`config.mk`:
```
export PLATFORM = asap7
export DESIGN_NAME = sysid_probe_master
export DESIGN_NICKNAME = d
export VERILOG_FILES = /design/src/rtl/sysid_probe_pkg.sv /design/src/rtl/sysid_read_engine.sv /design/src/rtl/sysid_probe_master.sv
export SDC_FILE = /design/constraint.sdc
export NUM_CORES = 1
export LEC_CHECK = 0
export ABC_AREA = 0
export BUFFER_PORTS_ARGS = -buffer_cell BUFx3_ASAP7_75t_R
export CAP_MARGIN = 20
export CORE_MARGIN = 1
export CORE_UTILIZATION = 59
export CORNER = BC
export DETAILED_ROUTE_END_ITERATION = 7
export PLACE_DENSITY_LB_ADDON = 0.08
export SLEW_MARGIN = 15
export SYNTH_ARGS = -nofsm -noshare
export SYNTH_HDL_FRONTEND = slang
export SYNTH_SLANG_ARGS = --single-unit
```
`constraint.sdc`:
```
# times in ps, capacitances in fF
create_clock -name clock -period 390 [get_ports clock]
set_clock_uncertainty 15 [all_clocks]
set_input_delay 78 -clock clock [delete_from_list [all_inputs] [get_ports clock]]
set_output_delay 78 -clock clock [all_outputs]
set_load 5 [all_outputs]
```
`src/rtl/sysid_probe_pkg.sv`:
```
// Shared types and constants for the system-ID probe master.
// Holds the probe FSM encoding, word addresses and counter width.
package sysid_probe_pkg;

    typedef enum logic [2:0] {
        IDLE,
        REQ_ID,
        WAIT_ID,
        REQ_TS,
        WAIT_TS,
        CHECK,
        DONE
    } sysid_state_e;

    localparam logic SYSID_ADDR_ID = 1'b0;
    localparam logic SYSID_ADDR_TS = 1'b1;

    localparam int SYSID_CNT_W = 16;

endpackage

```
`src/rtl/sysid_read_engine.sv`:
```
// Single-word Avalon-MM read with waitrequest, readdatavalid and timeout.
// The phase (request / wait) is supplied by the sequencing FSM.
module sysid_read_engine
    import sysid_probe_pkg::*;
#(
    parameter int unsigned TIMEOUT_CYCLES = 255
) (
    input  logic        clock,
    input  logic        reset_n,
    input  logic        i_clr,
    input  logic        i_req,
    input  logic        i_wait,
    input  logic        i_addr,
    input  logic        i_waitrequest,
    input  logic        i_readdatavalid,
    input  logic [31:0] i_readdata,
    output logic        o_read,
    output logic        o_address,
    output logic        o_accept,
    output logic        o_capture,
    output logic        o_timeout,
    output logic [31:0] o_data
);

    localparam logic [SYSID_CNT_W-1:0] LP_LAST =
        SYSID_CNT_W'(TIMEOUT_CYCLES - 1);

    logic [SYSID_CNT_W-1:0] r_cnt;
    logic                   w_active;

    assign w_active  = i_req | i_wait;
    assign o_read    = i_req;
    assign o_address = i_req & i_addr;
    assign o_accept  = i_req & ~i_waitrequest;
    // Zero-latency data may arrive in the accept cycle itself.
    assign o_capture = (o_accept | i_wait) & i_readdatavalid;
    // Completion in the last allowed cycle wins over the abort.
    assign o_timeout = w_active & ~o_capture & (r_cnt == LP_LAST);
    assign o_data    = i_readdata;

    // Cycles spent in the current transaction; restarts per word.
    always_ff @(posedge clock or negedge reset_n) begin
        if (!reset_n) begin
            r_cnt <= '0;
        end else if (i_clr | o_capture | o_timeout) begin
            r_cnt <= '0;
        end else if (w_active) begin
            r_cnt <= r_cnt + SYSID_CNT_W'(1);
        end
    end

endmodule

```
`src/rtl/sysid_probe_master.sv`:
```
// Avalon-MM probe that reads the system-ID and build timestamp words
// and reports whether both match the values expected at build time.
module sysid_probe_master
    import sysid_probe_pkg::*;
#(
    parameter logic [31:0] EXPECTED_ID    = 32'd0,
    parameter logic [31:0] EXPECTED_TS    = 32'd1711549111,
    parameter int unsigned TIMEOUT_CYCLES = 255,
    parameter bit          AUTO_START     = 1'b1
) (
    input  logic        clock,
    input  logic        reset_n,
    input  logic        start,
    output logic        avm_address,
    output logic        avm_read,
    input  logic        avm_waitrequest,
    input  logic [31:0] avm_readdata,
    input  logic        avm_readdatavalid,
    output logic        busy,
    output logic        done,
    output logic        id_ok,
    output logic        ts_ok,
    output logic        timeout_err,
    output logic [31:0] id_value,
    output logic [31:0] ts_value
);

    sysid_state_e r_state;
    sysid_state_e w_next;

    logic        r_first;
    logic        r_done;
    logic        r_id_ok;
    logic        r_ts_ok;
    logic        r_timeout_err;
    logic [31:0] r_id_value;
    logic [31:0] r_ts_value;

    logic        w_req;
    logic        w_wait;
    logic        w_addr;
    logic        w_launch;
    logic        w_cap_id;
    logic        w_cap_ts;
    logic        w_check;
    logic        w_abort;
    logic        w_finish;
    logic        w_accept;
    logic        w_capture;
    logic        w_timeout;
    logic [31:0] w_data;

    assign w_req  = (r_state == REQ_ID) || (r_state == REQ_TS);
    assign w_wait = (r_state == WAIT_ID) || (r_state == WAIT_TS);
    assign w_addr = ((r_state == REQ_TS) || (r_state == WAIT_TS))
                  ? SYSID_ADDR_TS : SYSID_ADDR_ID;

    sysid_read_engine #(
        .TIMEOUT_CYCLES (TIMEOUT_CYCLES)
    ) u_engine (
        .clock           (clock),
        .reset_n         (reset_n),
        .i_clr           (w_launch),
        .i_req           (w_req),
        .i_wait          (w_wait),
        .i_addr          (w_addr),
        .i_waitrequest   (avm_waitrequest),
        .i_readdatavalid (avm_readdatavalid),
        .i_readdata      (avm_readdata),
        .o_read          (avm_read),
        .o_address       (avm_address),
        .o_accept        (w_accept),
        .o_capture       (w_capture),
        .o_timeout       (w_timeout),
        .o_data          (w_data)
    );

    // Probe sequencing: next state and one-cycle datapath strobes.
    always_comb begin
        w_next   = r_state;
        w_launch = 1'b0;
        w_cap_id = 1'b0;
        w_cap_ts = 1'b0;
        w_check  = 1'b0;
        w_abort  = 1'b0;
        w_finish = 1'b0;
        unique case (r_state)
            IDLE: begin
                if (start || (r_first && AUTO_START)) begin
                    w_launch = 1'b1;
                    w_next   = REQ_ID;
                end
            end
            REQ_ID: begin
                if (w_capture) begin
                    w_cap_id = 1'b1;
                    w_next   = REQ_TS;
                end else if (w_timeout) begin
                    w_abort = 1'b1;
                    w_next  = DONE;
                end else if (w_accept) begin
                    w_next = WAIT_ID;
                end
            end
            WAIT_ID: begin
                if (w_capture) begin
                    w_cap_id = 1'b1;
                    w_next   = REQ_TS;
                end else if (w_timeout) begin
                    w_abort = 1'b1;
                    w_next  = DONE;
                end
            end
            REQ_TS: begin
                if (w_capture) begin
                    w_cap_ts = 1'b1;
                    w_next   = CHECK;
                end else if (w_timeout) begin
                    w_abort = 1'b1;
                    w_next  = DONE;
                end else if (w_accept) begin
                    w_next = WAIT_TS;
                end
            end
            WAIT_TS: begin
                if (w_capture) begin
                    w_cap_ts = 1'b1;
                    w_next   = CHECK;
                end else if (w_timeout) begin
                    w_abort = 1'b1;
                    w_next  = DONE;
                end
            end
            CHECK: begin
                w_check = 1'b1;
                w_next  = DONE;
            end
            DONE: begin
                w_finish = 1'b1;
                w_next   = IDLE;
            end
            default: begin
                w_next = IDLE;
            end
        endcase
    end

    // State register; r_first marks the first cycle after reset release.
    always_ff @(posedge clock or negedge reset_n) begin
        if (!reset_n) begin
            r_state <= IDLE;
            r_first <= 1'b1;
        end else begin
            r_state <= w_next;
            r_first <= 1'b0;
        end
    end

    // Result registers: cleared on launch, filled as the probe advances.
    always_ff @(posedge clock or negedge reset_n) begin
        if (!reset_n) begin
            r_done        <= 1'b0;
            r_id_ok       <= 1'b0;
            r_ts_ok       <= 1'b0;
            r_timeout_err <= 1'b0;
            r_id_value    <= '0;
            r_ts_value    <= '0;
        end else begin
            if (w_launch) begin
                r_done        <= 1'b0;
                r_id_ok       <= 1'b0;
                r_ts_ok       <= 1'b0;
                r_timeout_err <= 1'b0;
            end
            if (w_cap_id) begin
                r_id_value <= w_data;
            end
            if (w_cap_ts) begin
                r_ts_value <= w_data;
            end
            if (w_check) begin
                r_id_ok <= (r_id_value == EXPECTED_ID);
                r_ts_ok <= (r_ts_value == EXPECTED_TS);
            end
            if (w_abort) begin
                r_timeout_err <= 1'b1;
                r_id_ok       <= 1'b0;
                r_ts_ok       <= 1'b0;
            end
            if (w_finish) begin
                r_done <= 1'b1;
            end
        end
    end

    assign busy        = (r_state != IDLE) && (r_state != DONE);
    assign done        = r_done;
    assign id_ok       = r_id_ok;
    assign ts_ok       = r_ts_ok;
    assign timeout_err = r_timeout_err;
    assign id_value    = r_id_value;
    assign ts_value    = r_ts_value;

endmodule

```
`asap7_excerpts/config.mk`:
```
# Some lines of asap7/config.mk
# A value set with ?= is a default, which the design's own settings replace.
export DONT_USE_CELLS          = *x1p*_ASAP7* *xp*_ASAP7*
export DONT_USE_CELLS          += SDF* ICG*
export PLACE_DENSITY ?= 0.60
export MIN_ROUTING_LAYER       ?= M2
export MIN_CLK_ROUTING_LAYER   ?= M4
export MAX_ROUTING_LAYER       ?= M7
```
`asap7_excerpts/tech.lef`:
```
# Some lines of asap7/lef/asap7_tech_1x_201209.lef
LAYER M2
  TYPE ROUTING ;
  DIRECTION HORIZONTAL ;
  WIDTH 0.018 ;
  PITCH 0.045 0.036 ;
END M2
LAYER M3
  TYPE ROUTING ;
  DIRECTION VERTICAL ;
  PITCH 0.036 ;
  WIDTH 0.018 ;
END M3
LAYER M4
  TYPE ROUTING ;
  DIRECTION HORIZONTAL ;
  PITCH 0.048 ;
  WIDTH 0.024 ;
END M4
LAYER M5
  TYPE ROUTING ;
  DIRECTION VERTICAL ;
  PITCH 0.048 ;
  WIDTH 0.024 ;
END M5
LAYER M6
  TYPE ROUTING ;
  DIRECTION HORIZONTAL ;
  PITCH 0.064 ;
  WIDTH 0.032 ;
END M6
LAYER M7
  TYPE ROUTING ;
  DIRECTION VERTICAL ;
  PITCH 0.064 ;
  WIDTH 0.032 ;
  TYPE ROUTING ;
  DIRECTION VERTICAL ;
END M7
# Some lines of asap7/lef/asap7sc7p5t_28_R_1x_220121a.lef
SITE asap7sc7p5t
  CLASS CORE ;
  SIZE 0.054 BY 0.270 ;
END asap7sc7p5t
```
`asap7_excerpts/setRC.tcl`:
```
# Some lines of asap7/setRC.tcl
# Resistance in kohm and capacitance in fF, per um of wire. Final timing uses extracted values instead.
set_layer_rc -layer M2 -resistance 4.62311E-02 -capacitance 1.84542E-01
set_layer_rc -layer M3 -resistance 3.63251E-02 -capacitance 1.53955E-01
set_layer_rc -layer M4 -resistance 2.03083E-02 -capacitance 1.89434E-01
set_layer_rc -layer M5 -resistance 1.93005E-02 -capacitance 1.71593E-01
set_layer_rc -layer M6 -resistance 1.18619E-02 -capacitance 1.76146E-01
set_layer_rc -layer M7 -resistance 1.25311E-02 -capacitance 1.47030E-01
set_wire_rc -signal -resistance 3.23151E-02 -capacitance 1.73323E-01
set_wire_rc -clock -resistance 5.13971E-02 -capacitance 1.44549E-01
```
`asap7_excerpts/cells.lib`:
```
/* Excerpt of the cell library that the flow read, with its values unchanged. Cells: for some kinds
   of gate, the type with the most total area after synthesis. Some cells of the worst setup path
   after layout are included. Delay tables are given for some arcs of that path. The other tables
   are samples, cut to their first index points. All files have the units and conditions of the
   first. Other cells, attributes and tables are omitted. */
/* asap7/lib/NLDM/asap7sc7p5t_AO_RVT_FF_nldm_211120.lib.gz */
library (asap7sc7p5t_AO_RVT_FF_nldm_211120) {
  delay_model : table_lookup;
  capacitive_load_unit (1,ff);
  leakage_power_unit : "1pW";
  time_unit : "1ps";
  voltage_unit : "1V";
  nom_temperature : 0;
  nom_voltage : 0.77;
  operating_conditions (PVT_0P77V_0C) {
    process : 1;
    temperature : 0;
    voltage : 0.77;
  }
  cell (AO21x1_ASAP7_75t_R) {
    area : 0.08748;
    leakage_power () {
      value : 82.0151;
    }
    pin (Y) {
      direction : output;
      function : "(A1 * A2) + (B)";
    }
    pin (A1) {
      direction : input;
      capacitance : 0.620008;
      rise_capacitance : 0.620008;
      fall_capacitance : 0.611597;
    }
    pin (A2) {
      direction : input;
      capacitance : 0.634173;
      rise_capacitance : 0.634173;
      fall_capacitance : 0.634001;
    }
    pin (B) {
      direction : input;
      capacitance : 0.634463;
      rise_capacitance : 0.626818;
      fall_capacitance : 0.634463;
    }
  }
}
/* asap7/lib/NLDM/asap7sc7p5t_INVBUF_RVT_FF_nldm_220122.lib.gz */
library (asap7sc7p5t_INVBUF_RVT_FF_nldm_211120) {
  lu_table_template (delay_template_7x7_x1) {
    variable_1 : input_net_transition;
    variable_2 : total_output_net_capacitance;
  }
  cell (BUFx6f_ASAP7_75t_R) {
    area : 0.1458;
    pin (Y) {
      direction : output;
      function : "A";
      timing () {
        related_pin : "A";
        timing_sense : positive_unate;
        timing_type : combinational;
        cell_fall (delay_template_7x7_x1) {
          index_1 ("5, 10, 20, 40, 80, 160, 320");
          index_2 ("2.88, 5.76, 11.52, 23.04, 46.08, 92.16, 184.32");
          values ( \
            "11.6621, 13.293, 16.0337, 20.8956, 30.1405, 48.369, 84.7359", \
            "13.3651, 14.9841, 17.745, 22.5971, 31.841, 50.0699, 86.4332", \
            "16.4406, 18.0847, 20.795, 25.6444, 34.9128, 53.1437, 89.5148", \
            "20.8547, 22.59, 25.426, 30.38, 39.6808, 57.9089, 94.2168", \
            "27.0463, 28.9333, 31.9833, 37.1106, 46.4456, 64.7215, 101.006", \
            "35.7222, 37.8226, 41.1084, 46.4533, 55.8543, 74.0139, 110.301", \
            "48.2373, 50.5824, 54.2681, 60.1279, 69.7688, 87.9994, 124.265" \
          );
        }
      }
    }
    pin (A) {
      direction : input;
      capacitance : 1.33316;
      rise_capacitance : 1.33316;
      fall_capacitance : 1.32962;
    }
  }
  cell (INVx1_ASAP7_75t_R) {
    area : 0.04374;
    leakage_power () {
      value : 32.6162;
    }
    pin (Y) {
      direction : output;
      function : "!A";
    }
    pin (A) {
      direction : input;
      capacitance : 0.683716;
      rise_capacitance : 0.683678;
      fall_capacitance : 0.683716;
    }
  }
}
/* asap7/lib/NLDM/asap7sc7p5t_OA_RVT_FF_nldm_211120.lib.gz */
library (asap7sc7p5t_OA_RVT_FF_nldm_211120) {
  cell (OA21x2_ASAP7_75t_R) {
    area : 0.10206;
    leakage_power () {
      value : 118.393;
    }
    pin (Y) {
      direction : output;
      function : "(A1 * B) + (A2 * B)";
    }
    pin (A1) {
      direction : input;
      capacitance : 0.618357;
      rise_capacitance : 0.61012;
      fall_capacitance : 0.618357;
    }
    pin (A2) {
      direction : input;
      capacitance : 0.64849;
      rise_capacitance : 0.64849;
      fall_capacitance : 0.648421;
    }
    pin (B) {
      direction : input;
      capacitance : 0.636321;
      rise_capacitance : 0.636321;
      fall_capacitance : 0.629252;
    }
  }
}
/* asap7/lib/NLDM/asap7sc7p5t_SIMPLE_RVT_FF_nldm_211120.lib.gz */
library (asap7sc7p5t_SIMPLE_RVT_FF_nldm_250407) {
  lu_table_template (delay_template_7x7) {
    variable_1 : input_net_transition;
    variable_2 : total_output_net_capacitance;
  }
  cell (NAND2x1_ASAP7_75t_R) {
    area : 0.08748;
    cell_leakage_power : 73.0228;
    leakage_power () {
      value : 73.0228;
    }
    pin (Y) {
      direction : output;
      function : "(!A) + (!B)";
      timing () {
        related_pin : "B";
        timing_sense : negative_unate;
        timing_type : combinational;
        cell_rise (delay_template_7x7) {
          index_1 ("5, 10, 20, 40, 80, 160, 320");
          index_2 ("0.72, 1.44, 2.88, 5.76, 11.52, 23.04, 46.08");
          values ( \
            "6.22961, 8.31209, 12.2772, 19.9626, 35.14, 65.3641, 125.764", \
            "7.80387, 9.91639, 13.8902, 21.6295, 36.8554, 67.1283, 127.512", \
            "10.0462, 12.84, 17.2648, 25.0184, 40.2995, 70.6058, 131.058", \
            "13.3297, 16.99, 22.7989, 31.8865, 47.2529, 77.6117, 138.115", \
            "18.2496, 23.0692, 30.6842, 42.7136, 61.0688, 91.7357, 152.261", \
            "25.8527, 32.0535, 42.1948, 58.0262, 82.2779, 119.461, 180.477", \
            "38.1517, 46.3585, 59.5284, 80.5217, 112.785, 161.697, 236.168" \
          );
        }
      }
    }
    pin (A) {
      direction : input;
      capacitance : 1.07898;
      rise_capacitance : 1.07898;
      fall_capacitance : 1.04531;
    }
    pin (B) {
      direction : input;
      capacitance : 1.08055;
      rise_capacitance : 1.07894;
      fall_capacitance : 1.08055;
    }
  }
  cell (OR4x1_ASAP7_75t_R) {
    area : 0.10206;
    pin (Y) {
      direction : output;
      function : "(A) + (B) + (C) + (D)";
      timing () {
        related_pin : "D";
        timing_sense : positive_unate;
        timing_type : combinational;
        cell_fall (delay_template_7x7) {
          index_1 ("5, 10, 20, 40, 80, 160, 320");
          index_2 ("0.72, 1.44, 2.88, 5.76, 11.52, 23.04, 46.08");
          values ( \
            "25.4774, 28.3551, 33.0621, 40.9857, 55.1036, 82.0395, 135.341", \
            "26.2724, 29.148, 33.85, 41.7729, 55.8902, 82.8226, 136.125", \
            "27.7786, 30.6621, 35.3639, 43.2724, 57.4055, 84.3501, 137.654", \
            "30.1552, 33.0999, 37.8695, 45.8455, 59.9948, 86.9274, 140.229", \
            "33.5614, 36.5843, 41.473, 49.6212, 63.9987, 91.0379, 144.367", \
            "39.403, 42.5948, 47.7187, 56.1561, 70.6351, 97.8213, 151.307", \
            "50.4451, 53.9127, 59.4377, 68.282, 83.3181, 110.779, 164.325" \
          );
        }
      }
    }
    pin (A) {
      direction : input;
      capacitance : 0.65693;
      rise_capacitance : 0.65693;
      fall_capacitance : 0.65538;
    }
    pin (B) {
      direction : input;
      capacitance : 0.613645;
      rise_capacitance : 0.602144;
      fall_capacitance : 0.613645;
    }
    pin (C) {
      direction : input;
      capacitance : 0.612334;
      rise_capacitance : 0.599666;
      fall_capacitance : 0.612334;
    }
    pin (D) {
      direction : input;
      capacitance : 0.630443;
      rise_capacitance : 0.61667;
      fall_capacitance : 0.630443;
    }
  }
}
/* asap7/lib/NLDM/asap7sc7p5t_SEQ_RVT_FF_nldm_220123.lib */
library (asap7sc7p5t_SEQ_RVT_FF_nldm_220123) {
  power_lut_template (passive_power_template_7x1) {
    variable_1 : input_transition_time;
  }
  cell (DFFASRHQNx1_ASAP7_75t_R) {
    area : 0.37908;
    leakage_power () {
      value : 190.671;
    }
    pin (QN) {
      direction : output;
      function : "IQN";
    }
    pin (CLK) {
      direction : input;
      capacitance : 0.503152;
      rise_capacitance : 0.503152;
      fall_capacitance : 0.502958;
      internal_power () {
        when : "(!D * !RESETN * !SETN * !QN)";
        rise_power (passive_power_template_7x1) {
          index_1 ("5, 10");
          values ( \
            "0.3345, 0.32966" \
          );
        }
      }
    }
    pin (D) {
      direction : input;
      capacitance : 0.623429;
      rise_capacitance : 0.623429;
      fall_capacitance : 0.620511;
    }
    pin (RESETN) {
      direction : input;
      capacitance : 0.802909;
      rise_capacitance : 0.802909;
      fall_capacitance : 0.800303;
    }
    pin (SETN) {
      direction : input;
      capacitance : 1.16446;
      rise_capacitance : 1.16211;
      fall_capacitance : 1.16446;
    }
    ff (IQN,IQNN) {
      clear : "!SETN";
      clocked_on : "CLK";
      next_state : "!D";
      preset : "!RESETN";
    }
  }
}
```
# Word level (Yosys, flattened, before mapping)
# Index checks and enable logic that the tools add are counted.
# word_totals
register_bits	88
inputBits	37
output_inout_bits	71
elab_cells	80
# op_classes
addsub	1
n_eq_ne	12
muxes	31
n_bitwise	11
n_reduce_logical	16
# ops
op	n
32-bit by 31-bit equality test with 1-bit output (second input constant)	1
32-bit logical NOT	1
16-bit 2-to-1 mux	2
3-bit 2-to-1 mux	10
1-bit 2-to-1 mux	18
3-bit case mux with 6 select lines	1
16-bit by 1-bit adder with 16-bit output (second input constant)	1
16-bit by 8-bit equality test with 1-bit output (second input constant)	1
3-bit equality test (second input constant)	3
4-bit by 1-bit != test with 1-bit output (second input constant)	2
3-bit by 2-bit equality test with 1-bit output (second input constant)	2
2-bit nonzero test	3
3-bit nonzero test	2
1-bit bitwise AND	5
1-bit logical OR	4
1-bit bitwise OR	4
2-bit OR reduction	2
4-bit OR reduction	1
3-bit by 1-bit equality test with 1-bit output (second input constant)	1
3-bit logical NOT	1
3-bit != test (second input constant)	1
3-bit AND reduction	1
2-bit != test (second input constant)	1
1-bit NOT	2
1-bit logical AND	1

# Longest topological paths before layout
# depth
ltp_word	12
ltp_mapped	9

# Modules after synthesis
# A second synthesis with hierarchy kept.
# hier_totals
hier_cells	498
area_unflattened_um2	69.153
# by_module_without_submodules
module	n_inst	cells_per_inst	area_per_inst_um2	seq_area_each_um2
sysid_probe_master	1	358	51.234	27.294
sysid_read_engine	1	140	17.919	6.065

# Worst setup path after synthesis
# Ideal clock, no wire load.
# synth_path
path_kind	reg2reg
startpoint	register u_engine.r_cnt[6]
endpoint	register u_engine.r_cnt[15]
setup_time_ps	14.5
arrival_ps	223.3
t_required_ps	360.5
path_slack_ps	137.2
stages_incl_launch_ff	8
cell_sequence	DFFASRHQNx1 OR4x1 OR3x2 OR4x1 BUFx6f OR5x1 XOR2x2 AND2x4
# synth_between
elab_chain_cells	4
word_cells_on_any_way	7
classes_between	add/sub (1); eq/ne (1); mux (2); bitwise (2); reduce/logical (1)
# synth_lines
item	line_no	source
start: declaration	sysid_read_engine.sv:28	logic [SYSID_CNT_W-1:0] r_cnt;
start signal: assignment	sysid_read_engine.sv:48	r_cnt <= r_cnt + SYSID_CNT_W'(1);
parallel branches: the longest is 4 deep, another holds 16-bit by 1-bit adder with 16-bit output	-	
# Several ways; the timed one is not identified. The select of a mux whose other input is x is not followed.
# A chain may end at the register's enable or synchronous reset.

# Final worst setup path
# layout_path
startpoint	register r_state[1]
endpoint	register r_id_value[21], in the netlist id_value[21]
# layout_between
elab_chain_cells	7
word_cells_on_any_way	12
classes_between	eq/ne (4); mux (2); bitwise (3); reduce/logical (3)
# layout_lines
item	line_no	source
start: declaration	sysid_probe_master.sv:28	sysid_state_e r_state;
start signal: assignment	sysid_probe_master.sv:154	r_state <= w_next;
3-bit by 1-bit equality test with 1-bit output or 3-bit by 2-bit equality test with 1-bit output (tied branches)	sysid_probe_master.sv:53, sysid_probe_master.sv:87	
1-bit logical OR	sysid_probe_master.sv:53	assign w_req = (r_state == REQ_ID) || (r_state == REQ_TS);
1-bit bitwise AND	sysid_read_engine.sv:34	assign o_accept = i_req & ~i_waitrequest;
1-bit bitwise OR	sysid_read_engine.sv:36	assign o_capture = (o_accept | i_wait) & i_readdatavalid;
1-bit bitwise AND	sysid_read_engine.sv:36	
1-bit 2-to-1 mux	sysid_probe_master.sv:95, sysid_probe_master.sv:106	
1-bit 2-to-1 mux (*)	-	
end signal: assignment	sysid_probe_master.sv:176	r_id_value <= w_data;
end: declaration	sysid_probe_master.sv:36	logic [31:0] r_id_value;
# Every way passes the cells marked *; elsewhere a longest branch is shown, timed or not.

# Use of the excerpt's cells after synthesis
# synth_cells_by_type
lib_cell	n	total_area_um2
DFFASRHQNx1	88	33.359
NAND2x1	42	3.674
OA21x2	34	3.470
INVx1	76	3.324
AO21x1	37	3.237
OR4x1	6	0.612
BUFx6f	2	0.292
types not in the excerpt (32)	142	14.463
all cells	427	62.432

# Slew, load and delay along the final worst setup path
# With extracted wires. A load is pins plus wire; the timer also models wire resistance, so a delay can differ from the table's value at that load.
# layout_launch
path_kind	reg2reg
launch_clk_at_ps	49.4
# layout_arcs
lib_cell	arc	edges	input_wire_delay_ps	input_transition_ps	load_fF	cell_delay_ps	out_arrival_ps
DFFASRHQNx1	CLK -> QN	rise -> rise	0.0	30.8	9.46	72.3	121.7
INVx2	A -> Y	rise -> fall	1.0	67.6	5.91	22.0	144.7
OR4x1	D -> Y	fall -> fall	0.5	29.5	2.15	34.1	179.3
OA21x2	B -> Y	fall -> fall	0.1	17.8	4.00	20.0	199.4
OR3x2	B -> Y	fall -> fall	0.5	15.2	24.25	51.4	251.3
BUFx6f	A -> Y	fall -> fall	10.5	79.6	25.45	33.1	294.9
NAND2x1	B -> Y	fall -> rise	11.0	44.7	0.86	14.6	320.5
OA21x2	B -> Y	rise -> rise	0.1	16.0	0.85	17.2	337.7
# layout_path_end
arrival_ps	337.8
t_required_ps	411.8
path_slack_ps	73.9

==> flow_metrics.py <==
metrics = {
    "setup_path": {
        "worstPathRequired_ps": 412,
        "cp_slowest_cell": "DFFASRHQNx1",
        "r2r_start": "r_state[1]$_DFFE_PN0P_",
        "crit_path_end_kind": "flip-flop",
        "cp_cell_sequence": "INVx2 > OR4x1 > OA21x2 > OR3x2 > BUFx6f > NAND2x1 > OA21x2",
        "reg2reg_to": "id_value[21]$_DFFE_PN0P_",
        "max_stage_delay_ps": 72,
        "ff2ff_setup_slack_ps": 74,
        "startpoint_type": "flip-flop",
        "path_class": "flip-flop to flip-flop",
        "timing.critical_path.arrival_ps": 338,
        "crit_top_cell": "OA21x2",
        "cp_max_fo": 26,
        "r2r_cells": 7,
    },
    "sta": {
        "max_slew_margin": 0.4742,
        "maxSlewViolCount": 0,
        "setup_ws_ps": 73.94,
        "tightest_slew_ps": 168.3,
        "finalCriticalPeriod_ps": 316.1,
        "finalHoldViolCount": 0,
        "fmax_mhz": 3164,
        "rsz0062_at_grt": "no",
        "whs_ps": 22.58,
        "fin_crit_sh": 0.8104,
        "setup_tns_ps": 0,
        "setup_viol": 0,
    },
    "floorplanning": {
        "io_pins": 108,
        "start_util": 0.6091,
        "core.rowCount": 37,
        "die_h_um": 12.29,
        "core-area_um2": 102.5,
        "die_area_um2": 150.9,
        "fp.dieW_um": 12.29,
    },
    "clock_tree": {
        "cts_tree": "built",
        "ctsResizeCount": 0,
        "holdBufCountCts": 0,
        "cts_setup_buffers": 0,
        "path_clk_slew_ps": 32,
        "ctsRootBufferMaster": "BUFx2",
        "cts_buffers": 9,
        "clkSinkCount": 88,
        "clk_path_buf_depth": 2,
        "htree_levels": 3,
        "clk_latency_ps": 49,
    },
    "cells_and_area": {
        "diodes": 0,
        "fin_util": 0.7646,
        "syn_to_final_growth_pct": 25.52,
        "nets": 656,
        "final_layout_size_suffix_gt1_frac": 0.3125,
    },
    "placement": {
        "place_ws_ps": 85.58,
        "dpl.hpwl_um": 978.4,
        "port_buffers": 107,
        "place_congestion": 0.5658,
    },
    "min_path": {
        "hold_depth": 2,
        "hp-class": "primary input to flip-flop",
        "min-delay-start": "avm_readdata[19]",
        "hold_end": "ts_value[19]$_DFFE_PN0P_",
    },
    "synthesis": {
        "ys_seq_area_frac": 0.5343,
        "yosysTopAreaCell": "DFFASRHQNx1",
        "synth_compound_area_frac": 0.1366,
        "synth-simple-area-share": 0.2209,
        "ys.flop_type": "DFFASRHQNx1",
        "yosysUniqueCellTypes": 39,
        "ys.warnings.count": 1,
        "synth_comb_area_leader": "simple AND/OR/NAND/NOR gates",
        "synthXorXnorAreaFrac": 0.02335,
        "avgSynthCellArea_um2": 0.1462,
        "yosys-top-cells-area": "DFFASRHQNx1 53%, NAND2x1 5.9%, OA21x2 5.6%",
        "synth_common_cells": "88 x DFFASRHQNx1, 76 x INVx1, 42 x NAND2x1",
        "async_flop_share": 1.000,
        "syn_inst": 427,
        "synth_top_cell_area_share": 0.5343,
        "synth.ff_latch_count": 88,
        "synth_most_common_cell": "DFFASRHQNx1",
        "synthAdderAreaFrac": 0,
        "synth_area_um2": 62.43,
    },
    "power_and_ir_drop": {
        "switching_share": 0.4277,
        "seqPwrFrac": 0.354,
        "peakVddDrop_mv": 8.477,
        "power.switching_uw": 795.1,
        "p_int_mw": 1.064,
        "clockPowerShare": 0.113,
        "powerDensity_nw_per_um2": 23720,
        "p_comb_frac": 0.533,
        "power.total_mw": 1.859,
        "p_leak_nw": 38.16,
    },
    "drt": {
        "vias": 4488,
        "postRouteAntennaNets": 0,
        "drtPass1Iterations": 4,
        "remaining_drc_errors": 0,
        "wire_per_inst_um": 1.797,
        "wl_m3_um": 625,
        "drt-initial-drc-count": 119,
        "viasPerCell": 6.430,
        "highest_layer": "M5",
        "wl_m2_um": 421,
        "drt_wl_total_mm": 1.254,
        "dr_wl_m4_um": 143,
    },
    "global_routing": {
        "grt_pass1_wl_mm": 2.027,
        "gr-total-overflow": 0,
        "grt_max_degree": 68,
        "grt_use_total": 0.1049,
        "grt_pass1_vias": 4311,
    },
    "run_status": {
        "status": "finished clean",
    },
    "flow_run": {
        "drv_cap": 0,
    },
}
[metal layers]
metal / vias to the layer above / track usage
M1: 1673 / -
M2: 2434 / 0.2267
M3: 312 / 0.2115
M4: 69 / 0.04174
M5: 0 / 0.03821
M6: 0 / 0
M7: - / 0
[stage by stage]
step	cells	instance area, um2
2_1_floorplan	514	66.24
3_3_place_gp	682	76.65
3_5_place_dp	682	76.65
4_1_cts	698	78.37
5_1_grt	698	78.37
6_report	698	78.37
[layout make-up]
class,count,area [um2]
Tap cell,74,2.158
Multi-Input combinational cell,240,23.79
Timing Repair Buffer,113,10.00
Clock inverter,3,0.2479
Inverter,78,3.441
Fill cell,533,24.13
Sequential cell,88,33.36
Tie cell,89,3.893
Clock buffer,13,1.473
[cell usage in the layout, fill, tap and decap left out, types with 9 or more instances in the layout]
cell type / count
NOR2x1: 33
OA21x2: 34
BUFx3: 111
INVx1: 76
DFFASRHQNx1: 88
TIEHIx1: 88
AND4x1: 14
BUFx2: 9
NAND2x1: 42
AO21x1: 37
AND3x1: 12
[power by group through the flow]
stage          Combinational [mW]  Sequential, mW  Clock, mW
2_1_floorplan               0.756           0.634          0
3_3_place_gp                0.979           0.665          0
3_5_place_dp                0.991           0.667          0
4_1_cts                     0.994           0.657      0.212
5_1_grt                      1.03           0.667      0.223
6_report                    0.991           0.658      0.211
[sequential cells by signal, indices dropped and copies added, names as in the netlist, 3 cells and up]
signal,cells
ts_value,32
r_state,3
id_value,32
u_engine.r_cnt,16
[cells by family after synthesis]
logic type | count (synthesis)
buf+inv | 97
flops | 88
other cells | 2
compound gates | 85
simple gates | 146
xor+xnor | 9
[worst max path at each step]
stage | start | end | slack (ps) | cells after the start
floorplan | u_engine.r_cnt[6]$_DFFE_PN0P_ | u_engine.r_cnt[15]$_DFFE_PN0P_ | 137 | 7
global route | r_state[1]$_DFFE_PN0P_ | id_value[19]$_DFFE_PN0P_ | 69 | 7
CTS | r_state[1]$_DFFE_PN0P_ | id_value[21]$_DFFE_PN0P_ | 86 | 7
detailed placement | avm_readdatavalid | id_value[21]$_DFFE_PN0P_ | 86 | 8
global placement | avm_readdatavalid | id_value[23]$_DFFE_PN0P_ | 89 | 8
finish | r_state[1]$_DFFE_PN0P_ | id_value[21]$_DFFE_PN0P_ | 74 | 7
[worst max-delay path, delay by kind of cell (launching register included)]
family / cells / cell delay, ps
buf+inv: 2 / 55
compound gates: 2 / 37
simple gates: 3 / 100
flops: 1 / 72
Power figures use the tool's default switching activity.
